<file path="config.mk">
export PLATFORM = ihp-sg13g2
export DESIGN_NAME = bcd_to_binary
export DESIGN_NICKNAME = d
export VERILOG_FILES = /design/src/rtl/bcd_to_binary_pkg.sv /design/src/rtl/bcd_digit_adjust.sv /design/src/rtl/bcd_to_binary.sv
export SDC_FILE = /design/constraint.sdc
export NUM_CORES = 1
export LEC_CHECK = 0
export ABC_AREA = 1
export BUFFER_PORTS_ARGS = -buffer_cell sg13g2_buf_1
export CELL_PAD_IN_SITES_DETAIL_PLACEMENT = 1
export CELL_PAD_IN_SITES_GLOBAL_PLACEMENT = 2
export CORE_MARGIN = 20
export CORE_UTILIZATION = 37
export CTS_CLUSTER_SIZE = 5
export DETAILED_ROUTE_END_ITERATION = 16
export GPL_TIMING_DRIVEN = 1
export PLACE_DENSITY_LB_ADDON = 0.1
export SLEW_MARGIN = 10
export SYNTH_ARGS = -nofsm -noshare
export SYNTH_HDL_FRONTEND = slang
export SYNTH_SLANG_ARGS = --single-unit
</file>
<file path="constraint.sdc">
create_clock -name MAX10_CLK1_50 -period 1.2 [get_ports MAX10_CLK1_50]
set_input_delay 0.18 -clock MAX10_CLK1_50 [delete_from_list [all_inputs] [get_ports MAX10_CLK1_50]]
set_output_delay 0.18 -clock MAX10_CLK1_50 [all_outputs]
set_load 0.01 [all_outputs]
</file>
<file path="src/rtl/bcd_to_binary_pkg.sv">
// Shared definitions for the BCD-to-binary converter.
//   state_t      : converter FSM state encoding
//   BCD_MAX      : largest legal BCD digit value
//   ADJ_THRESH   : digit value at or above which the reverse-dabble correction applies
//   ADJ_VAL      : correction subtracted from a digit after each right shift
//   digit_invalid: flags a 4-bit digit that is not legal BCD
package bcd_to_binary_pkg;

    typedef enum logic [1:0] {
        S_IDLE   = 2'd0,
        S_SHIFT  = 2'd1,
        S_FINISH = 2'd2
    } state_t;

    localparam logic [3:0] BCD_MAX    = 4'd9;
    localparam logic [3:0] ADJ_THRESH = 4'd8;
    localparam logic [3:0] ADJ_VAL    = 4'd3;

    function automatic logic digit_invalid(input logic [3:0] d);
        return d > BCD_MAX;
    endfunction

endpackage

</file>
<file path="src/rtl/bcd_digit_adjust.sv">
// Single-digit correction step of the reverse double-dabble algorithm.
// After the working register is shifted right, a digit that received the
// shifted-in "ten" (now worth 8) must be reduced by 3 so it reads as 5.
// Ports:
//   i_digit  in   4  digit taken from the shifted working register
//   o_digit  out  4  corrected digit (i_digit >= 8 ? i_digit - 3 : i_digit)
module bcd_digit_adjust
    import bcd_to_binary_pkg::*;
(
    input  logic [3:0] i_digit,
    output logic [3:0] o_digit
);

    always_comb begin
        o_digit = i_digit;
        if (i_digit >= ADJ_THRESH) begin
            o_digit = i_digit - ADJ_VAL;
        end
    end

endmodule

</file>
<file path="src/rtl/bcd_to_binary.sv">
// Sequential reverse double-dabble converter: packed BCD in, binary out,
// one result bit resolved per clock with a START/BUSY/DONE handshake.
// Ports:
//   MAX10_CLK1_50  in   1             clock, rising edge
//   RESET_N        in   1             asynchronous active-low reset
//   START          in   1             request conversion (sampled only in idle)
//   BCD_IN         in   4*NUM_DIGITS  packed BCD, [3:0] = least-significant digit
//   BIN_OUT        out  BIN_WIDTH     result, held until the next completion
//   BUSY           out  1             conversion in progress (shift or finish)
//   DONE           out  1             one-cycle completion pulse
//   ERR            out  1             last accepted input held a digit > 9
module bcd_to_binary
    import bcd_to_binary_pkg::*;
#(
    parameter int unsigned NUM_DIGITS = 4,
    parameter int unsigned BIN_WIDTH  = 14
) (
    input  logic                      MAX10_CLK1_50,
    input  logic                      RESET_N,
    input  logic                      START,
    input  logic [4*NUM_DIGITS-1:0]   BCD_IN,
    output logic [BIN_WIDTH-1:0]      BIN_OUT,
    output logic                      BUSY,
    output logic                      DONE,
    output logic                      ERR
);

    localparam int unsigned BCD_W  = 4 * NUM_DIGITS;
    localparam int unsigned WORK_W = BCD_W + BIN_WIDTH;
    localparam int unsigned CNT_W  = $clog2(BIN_WIDTH + 1);
    localparam logic [CNT_W-1:0] CNT_LAST = CNT_W'(BIN_WIDTH - 1);

    state_t              r_state;
    logic [WORK_W-1:0]   r_work;
    logic [CNT_W-1:0]    r_count;
    logic [BIN_WIDTH-1:0] r_bin;
    logic                r_err;

    state_t              w_state_next;
    logic [WORK_W-1:0]   w_work_next;
    logic [CNT_W-1:0]    w_count_next;
    logic [BIN_WIDTH-1:0] w_bin_next;
    logic                w_err_next;

    logic [WORK_W-1:0]   w_shifted;
    logic [WORK_W-1:0]   w_adjusted;
    logic                w_bcd_invalid;

    // Working register layout: {BCD field, binary field}. Each shift moves the
    // low BCD bit into the binary field MSB; after BIN_WIDTH shifts the binary
    // field holds the full result.
    assign w_shifted                  = r_work >> 1;
    assign w_adjusted[BIN_WIDTH-1:0]  = w_shifted[BIN_WIDTH-1:0];

    for (genvar g = 0; g < NUM_DIGITS; g++) begin : g_adj
        bcd_digit_adjust u_adj (
            .i_digit (w_shifted[BIN_WIDTH + 4*g +: 4]),
            .o_digit (w_adjusted[BIN_WIDTH + 4*g +: 4])
        );
    end

    always_comb begin
        w_bcd_invalid = 1'b0;
        for (int i = 0; i < int'(NUM_DIGITS); i++) begin
            if (digit_invalid(BCD_IN[4*i +: 4])) begin
                w_bcd_invalid = 1'b1;
            end
        end
    end

    always_comb begin
        w_state_next = r_state;
        w_work_next  = r_work;
        w_count_next = r_count;
        w_bin_next   = r_bin;
        w_err_next   = r_err;
        unique case (r_state)
            S_IDLE: begin
                if (START) begin
                    w_work_next  = {BCD_IN, {BIN_WIDTH{1'b0}}};
                    w_count_next = '0;
                    if (w_bcd_invalid) begin
                        // Skip conversion entirely; report a zero result.
                        w_err_next   = 1'b1;
                        w_bin_next   = '0;
                        w_state_next = S_FINISH;
                    end else begin
                        w_err_next   = 1'b0;
                        w_state_next = S_SHIFT;
                    end
                end
            end
            S_SHIFT: begin
                w_work_next  = w_adjusted;
                w_count_next = r_count + 1'b1;
                if (r_count == CNT_LAST) begin
                    w_bin_next   = w_adjusted[BIN_WIDTH-1:0];
                    w_state_next = S_FINISH;
                end
            end
            S_FINISH: begin
                w_state_next = S_IDLE;
            end
            default: begin
                w_state_next = S_IDLE;
            end
        endcase
    end

    always_ff @(posedge MAX10_CLK1_50 or negedge RESET_N) begin
        if (!RESET_N) begin
            r_state <= S_IDLE;
            r_work  <= '0;
            r_count <= '0;
            r_bin   <= '0;
            r_err   <= 1'b0;
        end else begin
            r_state <= w_state_next;
            r_work  <= w_work_next;
            r_count <= w_count_next;
            r_bin   <= w_bin_next;
            r_err   <= w_err_next;
        end
    end

    assign BIN_OUT = r_bin;
    assign ERR     = r_err;
    assign BUSY    = (r_state != S_IDLE);
    assign DONE    = (r_state == S_FINISH);

endmodule
</file>
# Yosys cells after proc, flatten, opt, wreduce, memory -nomap -nowiden
# Cells that the tools add are included.
# totals
regBits	51
word_cells	52
# classes
addsub	5
n_lt_le_gt_ge	8
n_eq_ne	6
n_mux	21
n_reduce_logical	7
# ops
cell	n
30-bit case mux with 2 select lines	1
14-bit two-way mux	3
30-bit two-way mux	1
14-bit case mux with 2 select lines	1
4-bit two-way mux	5
4-bit greater-than comparator (second input constant)	4
4-bit greater-or-equal comparator (second input constant)	3
4-bit by 2-bit subtractor with 4-bit output (second input constant)	3
4-bit case mux with 2 select lines	1
2-bit two-way mux	3
2-bit != test (second input constant)	3
2-bit AND reduction	3
1-bit two-way mux	5
4-bit by 1-bit adder with 4-bit output (second input constant)	1
4-bit == test (second input constant)	1
3-bit by 4-bit greater-or-equal comparator with 1-bit output (second input constant)	1
2-bit case mux with 2 select lines	1
4-bit AND reduction	1
2-bit nonzero test	2
3-bit by 2-bit subtractor with 4-bit output (second input constant)	1
2-bit by 1-bit == test with 1-bit output (second input constant)	1
2-bit == test (second input constant)	1
2-bit zero test	1

# Longest topological paths before layout
# Gate-level depths: netlist (run 1).
# depth
depth_word	8
mapped_depth	9

# Modules after synthesis
# From an unflattened synthesis (run 1), not the netlist that was laid out.
# unflattened
cells_unflattened	296
hier_area_um2	4519.1
# modules_own_cells
mod	n_inst	cells_each	area_each_um2	seq_area_each_um2
bcd_to_binary	1	252	4098.1	2449.4
bcd_digit_adjust	4	11	105.2	0.0

# Worst setup path before layout (run 1)
# No wires, ideal clock.
# synth_timing
path_type	register to register
start	register r_state[0]
end	register r_bin[11] (netlist: BIN_OUT[11])
setup_time_ps	119
arrival_ps	886
required_time_ps	1081
path_slack_ps	195
path_stages_with_launch	9
n_path_buf	2
period_less_slack_ps	1005
path_cell_list	dfrbpq_1 > inv_4 > nor2_2 > inv_1 > buf_2 > buf_4 > nor2_1 > nand3_1 > nand2_1
# synth_between
elab_chain_len	3
elab_cells_between_ends	8
cone_classes	eq/ne: 4; mux: 1; reduce/logical: 3
# synth_rtl
item	line_no	source
start, declared	bcd_to_binary.sv:33	state_t r_state;
start signal, assigned	bcd_to_binary.sv:118	r_state <= w_state_next;
2-bit by 1-bit == test with 1-bit output or 2-bit zero test (tied branches)	bcd_to_binary.sv:77	unique case (r_state)
2-bit != test (no line) or 2-bit nonzero test (tied branches)	--	
4-bit AND reduction (no line)	--	
end signal, assigned	bcd_to_binary.sv:121	r_bin <= w_bin_next;
end, declared	bcd_to_binary.sv:36	logic [BIN_WIDTH-1:0] r_bin;
# Several ways; a longest one is shown, not always the timed one.
# A chain may end at the register's enable or synchronous reset.

# Final worst setup path (run 1)
# layout_timing
start	register r_state[0]
end	register r_bin[13] (netlist: BIN_OUT[13])
# Same word-level chain as after synthesis.

==> results of run 1 <==
## power breakdown
group / internal, mW / switching, mW
Clock: 0.292 / 0.374
Combinational: 0.716 / 1.10
Sequential: 2.98 / 0.201
## logic make-up (layout without fill, tap and decap cells)
family	Yosys count	count (layout)	synth area share
AOI/OAI and AO/OA	63	63	0.140
xor gates and xnor gates	6	6	0.0200
DFF	50	50	0.561
and+or+nand+nor	111	111	0.200
buffers and inverters	55	126	0.0790
## per-layer routing
metal   vias to the layer above  global-route usage
Metal1                     1084                   -
Metal2                      864               0.133
Metal3                        5              0.0965
Metal4                        0                   0
Metal5                        -                   0
## repair_timing
| item | in CTS | in global routing |
|---|---|---|
| hold buffers | 0 | 0 |
| gates resized for setup | 0 | 5 |
| setup buffers | 0 | 1 |
| endpoints found under the setup margin | 0 | 30 |
## stage by stage
| stage | util | total power [mW] | hold slack (ns) | area, um2 | setup WS [ns] |
|---|---|---|---|---|---|
| 5_1_grt | 0.441 | 6.07 | 0.137 | 5040 | 0.0165 |
| 3_5_place_dp | 0.425 | 5.04 | 0.277 | 4860 | 0.0381 |
| 2_1_floorplan | - | 4.35 | 0.266 | 4370 | 0.195 |
| 4_1_cts | 0.440 | 5.73 | 0.128 | 5020 | 0.0200 |
| 3_3_place_gp | 0.425 | 5.02 | 0.274 | 4860 | 0.0274 |
| 6_report | 0.441 | 5.67 | 0.135 | 5040 | 0.106 |
## path summary, 6_finish.rpt
kind,from,end,cells past startpoint
max,r_state[0],BIN_OUT[13],7
min,BCD_IN[7],r_work[21],3
max reg2reg,r_state[0],BIN_OUT[13],7
min reg2reg,BIN_OUT[3],BIN_OUT[3],2
max in group asynchronous,RESET_N,ERR,2
min in group asynchronous,RESET_N,BIN_OUT[9],1
## flip-flops by register name (all words and copies together), names as in the netlist
register  cells
r_work       29
BIN_OUT      14
r_count       4
r_state       2
ERR           1
## critical path, stage by stage, from the launching register on
cell and delay, ns:
dfrbpq_2 0.23, inv_4 0.03, nor2_2 0.11, inv_1 0.10, buf_1 0.17, nor2_1 0.13, nand3_1 0.14, nand2_1 0.06
## synthesized netlist by cell type (all sizes together)
library cell,number
xnor2,4
o21ai,27
a21oi,22
a22oi,7
nor2,28
buf,11
nand2,55
nand2b,4
a21o,7
inv,44
nor2b,5
nor3,2
dfrbpq,50
nand3,17
xor2,2
## area by class of cell
cell class	instances	area (um2)	area share
clock inverter	6	32.7	0.00648
timing repair buffer	67	608	0.121
inverter	44	247	0.0490
sequential	50	2450	0.486
multi-input combinational	180	1570	0.312
clock buffer	9	131	0.0259
==> reports/results.md, run 1 <==
| Metric | This run | Unit |
|---|---|---|
| Run status | finished clean | - |
| Y dimension of the die | 149 | um |
| Highest metal layer with signal wires | Metal4 | - |
| Metal2 routed wirelength after detailed routing | 4350 | um |
| Count of TritonRoute iterations in the first routing pass | 4 | - |
| Post-synth top area share | 0.561 | - |
| Critical path arrival | 1.21 | ns |
| Number of cells in the design after placement | 340 | - |
| Sequential element share of the synthesized area | 0.561 | - |
| Wire length of the first global-routing pass | 13800 | um |
| Leading cell type in the layout, fill and taps excluded | buf_1 | - |
| Number of top-level pins | 36 | - |
| CP Data Required Time | 1.32 | ns |
| Worst setup path class | reg2reg | - |
| Final routed wirelength across all metal layers | 8360 | um |
| Cell type with the largest total area after synthesis | dfrbpq_1 | - |
| DR WL/cell | 23.5 | um |
| PwrDens | 1120 | nW/um2 |
| Post-Syn Area | 4370 | um2 |
| Register bit total from synthesis | 50 | - |
| Number of max-slew violations in the final report | 0 | - |
| Class of the most critical hold timing path | in2reg | - |
| Pin count of the biggest net entering global routing | 9 | - |
| Antenna Violating Nets Remaining | 0 | - |
| Endpoints failing hold | 0 | - |
| Total overflow reported by the global router | 0 | - |
| Achievable clock frequency | 0.914 | GHz |
| Max clock buf depth | 2 | - |
| Setup repair after global routing missed its margin | false | - |
| IO buf count | 35 | - |
| Routed length on Metal3 | 3960 | um |
| Setup-failing EPs final | 0 | - |
| Setup Total Neg Slack | 0 | ns |
| Via count of the first global-routing pass | 2234 | - |
| Max rail drop VDD | 0.00904 | V |
| GRT Total Usage | 0.0563 | - |
| Period Utilization, post-route | 0.911 | - |
| Highest-count cells in the layout ignoring fill and taps | buf_1, nand2_1, dfrbpq_1 | - |
| Number of max-cap violations | 0 | - |
| Post-synthesis cell count | 285 | - |
| Post-Layout Cell Count | 356 | - |
| Number of nets at the end of the flow | 371 | - |
| Fill cell instance count of the final layout | 826 | - |
| Starting density of the core | 0.382 | - |
| CTS H-tree depth | 3 | - |
| Count of inserted tapcells | 0 | - |
| Number of remaining DRC errors | 0 | - |
| Final Critical Period | 1.09 | ns |
| Synthesized Nets | 304 | - |
| Slew at the pin closest to its max-slew limit | 0.203 | ns |
| Number of distinct library cells after synthesis | 20 | - |
| Detail Route Metal4 WL | 48 | um |
| Core Region | 11400 | um2 |
| Count of standard-cell rows | 28 | - |
| Worst-skew pair later-pin latency | 0.23 | ns |
| Dpl hpwl | 6540 | um |
| CP Max Fanout | 8 | - |
| Last weighted congestion value of the routability-driven placer | 0.481 | - |
| Clock skew after layout | 0.00350 | ns |
| Reg-to-reg slack, setup | 0.11 | ns |
| Total Die Area | 22100 | um2 |
| CTS tree | built | - |
| Max-slew headroom | 0.919 | - |
| Average via count per standard cell | 5.49 | - |
| Number of antenna violations at the first check in global routing | 0 | - |
| Startpoint type of the worst setup path | flip-flop | - |
| Number of buffers added by the clock tree synthesis step | 9 | - |
| Yosys Warn Count | 1 | - |
| Clock tree root driver cell | buf_4 | - |
| Top post-synthesis cells by area | dfrbpq_1, nand2_1, o21ai_1, inv_1, a21oi_1 | - |
| Detailed-route via count | 1953 | - |
| P&R area growth vs syn | 15.5 | % |
| Max-fanout violation count | 0 | - |
| Width of the chip | 149 | um |
| Clock input transition at the sequential cells of the worst setup and hold paths | 0.05 | ns |
| Static Leakage | 387 | nW |
| Share of final-layout standard cells stronger than drive strength 1 | 0.0843 | - |
| Clock sink total | 50 | - |
| Synthesized area per cell | 15.3 | um2 |
| Number of DRC violations after detailed-routing iteration 0 | 71 | - |
| Number of diodes added for antenna fixing | 0 | - |
| Worst setup EP type | flip-flop | - |
Note: power is estimated with default switching activity, not from simulation.
==> inputs of run 2 (changes only) <==
--- a/config.mk
+++ b/config.mk
@@ -10,8 +10,8 @@
 export CELL_PAD_IN_SITES_DETAIL_PLACEMENT = 1
 export CELL_PAD_IN_SITES_GLOBAL_PLACEMENT = 2
 export CORE_MARGIN = 20
-export CORE_UTILIZATION = 37
-export CTS_CLUSTER_SIZE = 5
+export CORE_UTILIZATION = 40
+export CTS_CLUSTER_SIZE = 7
 export DETAILED_ROUTE_END_ITERATION = 16
 export GPL_TIMING_DRIVEN = 1
 export PLACE_DENSITY_LB_ADDON = 0.1
==> constraint.sdc (replaced) <==
create_clock -name MAX10_CLK1_50 -period 1.4 [get_ports MAX10_CLK1_50]
set_input_delay 0.21 -clock MAX10_CLK1_50 [delete_from_list [all_inputs] [get_ports MAX10_CLK1_50]]
set_output_delay 0.21 -clock MAX10_CLK1_50 [all_outputs]
set_load 0.01 [all_outputs]
==> run 2 against run 1 <==
Compared with the run above: die area is 5.5% lower; via count is 2.8% higher; global-route usage is 0.13 points higher.
==> reports/results.md, run 2 (synthesized netlist as in run 1, its figures left out) <==
| Metric | This run | Unit |
|---|---|---|
| Starting density of the core | 0.426 | - |
| Y dimension of the die | 144 | um |
| Maximum single-stage delay on the critical path | 0.25 | ns |
| CP Data Required Time | 1.50 | ns |
| Number of remaining DRC errors | 0 | - |
| Max FFs per register | 29 | - |
| DR WL/cell | 23.7 | um |
| Final Critical Period | 1.19 | ns |
| Share of final-layout standard cells stronger than drive strength 1 | 0.0621 | - |
| Count of inserted tapcells | 0 | - |
| Clock sink total | 50 | - |
| Number of setup buffers added after CTS | 0 | - |
| Setup Total Neg Slack | 0 | ns |
| Period Utilization, post-route | 0.848 | - |
| Pin count of the biggest net entering global routing | 9 | - |
| Static Leakage | 314 | nW |
| Number of nets at the end of the flow | 369 | - |
| Routed length on Metal3 | 3780 | um |
| Fill cell instance count of the final layout | 736 | - |
| Number of cells in the design after placement | 339 | - |
| Wire length of the first global-routing pass | 14100 | um |
| Dpl hpwl | 6600 | um |
| Highest metal layer with signal wires | Metal4 | - |
| Critical path arrival | 1.29 | ns |
| CTS H-tree depth | 3 | - |
| Leading cell type in the layout, fill and taps excluded | buf_1 | - |
| CP Max Fanout | 7 | - |
| Total Die Area | 20900 | um2 |
| P&R area growth vs syn | 12.9 | % |
| Number of max-slew violations in the final report | 0 | - |
| PwrDens | 968 | nW/um2 |
| Highest-count cells in the layout ignoring fill and taps | buf_1, nand2_1, dfrbpq_1, inv_1, o21ai_1 | - |
| Endpoints failing hold | 0 | - |
| Clock skew after layout | 0.00767 | ns |
| Number of buffers added by the clock tree synthesis step | 9 | - |
| Total overflow reported by the global router | 0 | - |
| Max-fanout violation count | 0 | - |
| Max clock buf depth | 2 | - |
| Number of max-cap violations | 0 | - |
| CTS tree | built | - |
| Setup repair after global routing missed its margin | false | - |
| Count of standard-cell rows | 26 | - |
| Number of top-level pins | 36 | - |
| Class of the most critical hold timing path | in2reg | - |
| Count of TritonRoute iterations in the first routing pass | 4 | - |
| Width of the chip | 144 | um |
| Run status | finished clean | - |
| Core Region | 10200 | um2 |
| Max-slew headroom | 0.912 | - |
| Post-Layout Cell Count | 354 | - |
| Max rail drop VDD | 0.00537 | V |
| Final routed wirelength across all metal layers | 8390 | um |
| Worst setup path class | reg2reg | - |
| Average via count per standard cell | 5.67 | - |
| Clock tree root driver cell | buf_4 | - |
| GRT Total Usage | 0.0576 | - |
| Detail Route Metal4 WL | 65 | um |
| Slew at the pin closest to its max-slew limit | 0.220 | ns |
| Number of DRC violations after detailed-routing iteration 0 | 85 | - |
| Startpoint type of the worst setup path | flip-flop | - |
| Detailed-route via count | 2007 | - |
| Largest register by flop count | r_work | - |
| Sequence of cells on the critical path | nor2_2 -> nand2_1 -> nand2_2 -> inv_1 -> buf_1 -> a21oi_1 -> nor3_1 | - |
| Last weighted congestion value of the routability-driven placer | 0.506 | - |
| Antenna Violating Nets Remaining | 0 | - |
| Achievable clock frequency | 0.842 | GHz |
| Number of diodes added for antenna fixing | 0 | - |
| IO buf count | 35 | - |
| Metal2 routed wirelength after detailed routing | 4550 | um |
| Clock input transition at the sequential cells of the worst setup and hold paths | 0.05 | ns |
| Slowest-stage cell, CP | dfrbpq_2 | - |
| Worst setup EP type | flip-flop | - |
| Via count of the first global-routing pass | 2228 | - |
| Setup-failing EPs final | 0 | - |
| Number of antenna violations at the first check in global routing | 0 | - |
| Worst-skew pair later-pin latency | 0.23 | ns |
## run 2: cell count changes in the layout (fill, tap and decap cells not counted), sizes merged
| cell | before | now |
|---|---|---|
| buf | 76 | 74 |
## run 2: metrics by stage
| stage | power [mW] | hold slack [ns] | worst slack (ns) | instance area (um2) | utilization |
|---|---|---|---|---|---|
| floorplan | 3.73 | 0.266 | 0.395 | 4370 | - |
| global placement | 4.21 | 0.276 | 0.135 | 4760 | 0.465 |
| detailed placement | 4.23 | 0.278 | 0.130 | 4760 | 0.465 |
| CTS | 4.82 | 0.148 | 0.117 | 4920 | 0.481 |
| global route | 5.09 | 0.172 | 0.0968 | 4930 | 0.481 |
| finish | 4.77 | 0.158 | 0.213 | 4930 | 0.481 |
## run 2: worst paths after layout
path                             from     endpoint  slack (ns)  cells after the start
min in group asynchronous     RESET_N   BIN_OUT[7]        0.32                      1
max reg2reg                r_state[0]   r_count[1]        0.21                      7
max                        r_state[0]   r_count[1]        0.21                      7
max in group asynchronous     RESET_N  BIN_OUT[13]        0.79                      2
min                         BCD_IN[7]   r_work[21]        0.16                      3
min reg2reg                BIN_OUT[6]   BIN_OUT[6]        0.29                      2
## run 2: power breakdown
group | switching [mW] | internal [mW]
registers | 0.184 | 2.56
clock network | 0.330 | 0.251
logic | 0.927 | 0.523
total | 1.44 | 3.33
## run 2: critical path: cells and delay by family, from the launching register on
kind / cells / cell delay [ns]
and+or+nand+nor: 4 / 0.36
buffers and inverters: 2 / 0.36
DFF: 1 / 0.25
AOI/OAI and AO/OA: 1 / 0.10
## run 2: per-layer routing
layer / vias to the layer above / global-route usage
Metal1: 1081 / -
Metal2: 911 / 0.145
Metal3: 15 / 0.0920
Metal4: 0 / 0
Metal5: - / 0
## run 2: cell type report
class | instances | area [um2] | share of cell area
multi-input combinational | 180 | 1570 | 0.319
clock inverter | 6 | 32.7 | 0.00663
sequential | 50 | 2450 | 0.497
timing repair buffer | 65 | 497 | 0.101
clock buffer | 9 | 131 | 0.0265
inverter | 44 | 245 | 0.0497
## run 2: timing repair
| item | CTS | global route |
|---|---|---|
| hold buffers | 0 | 0 |
| resized for setup | 0 | 2 |
| setup endpoints to repair | 0 | 2 |
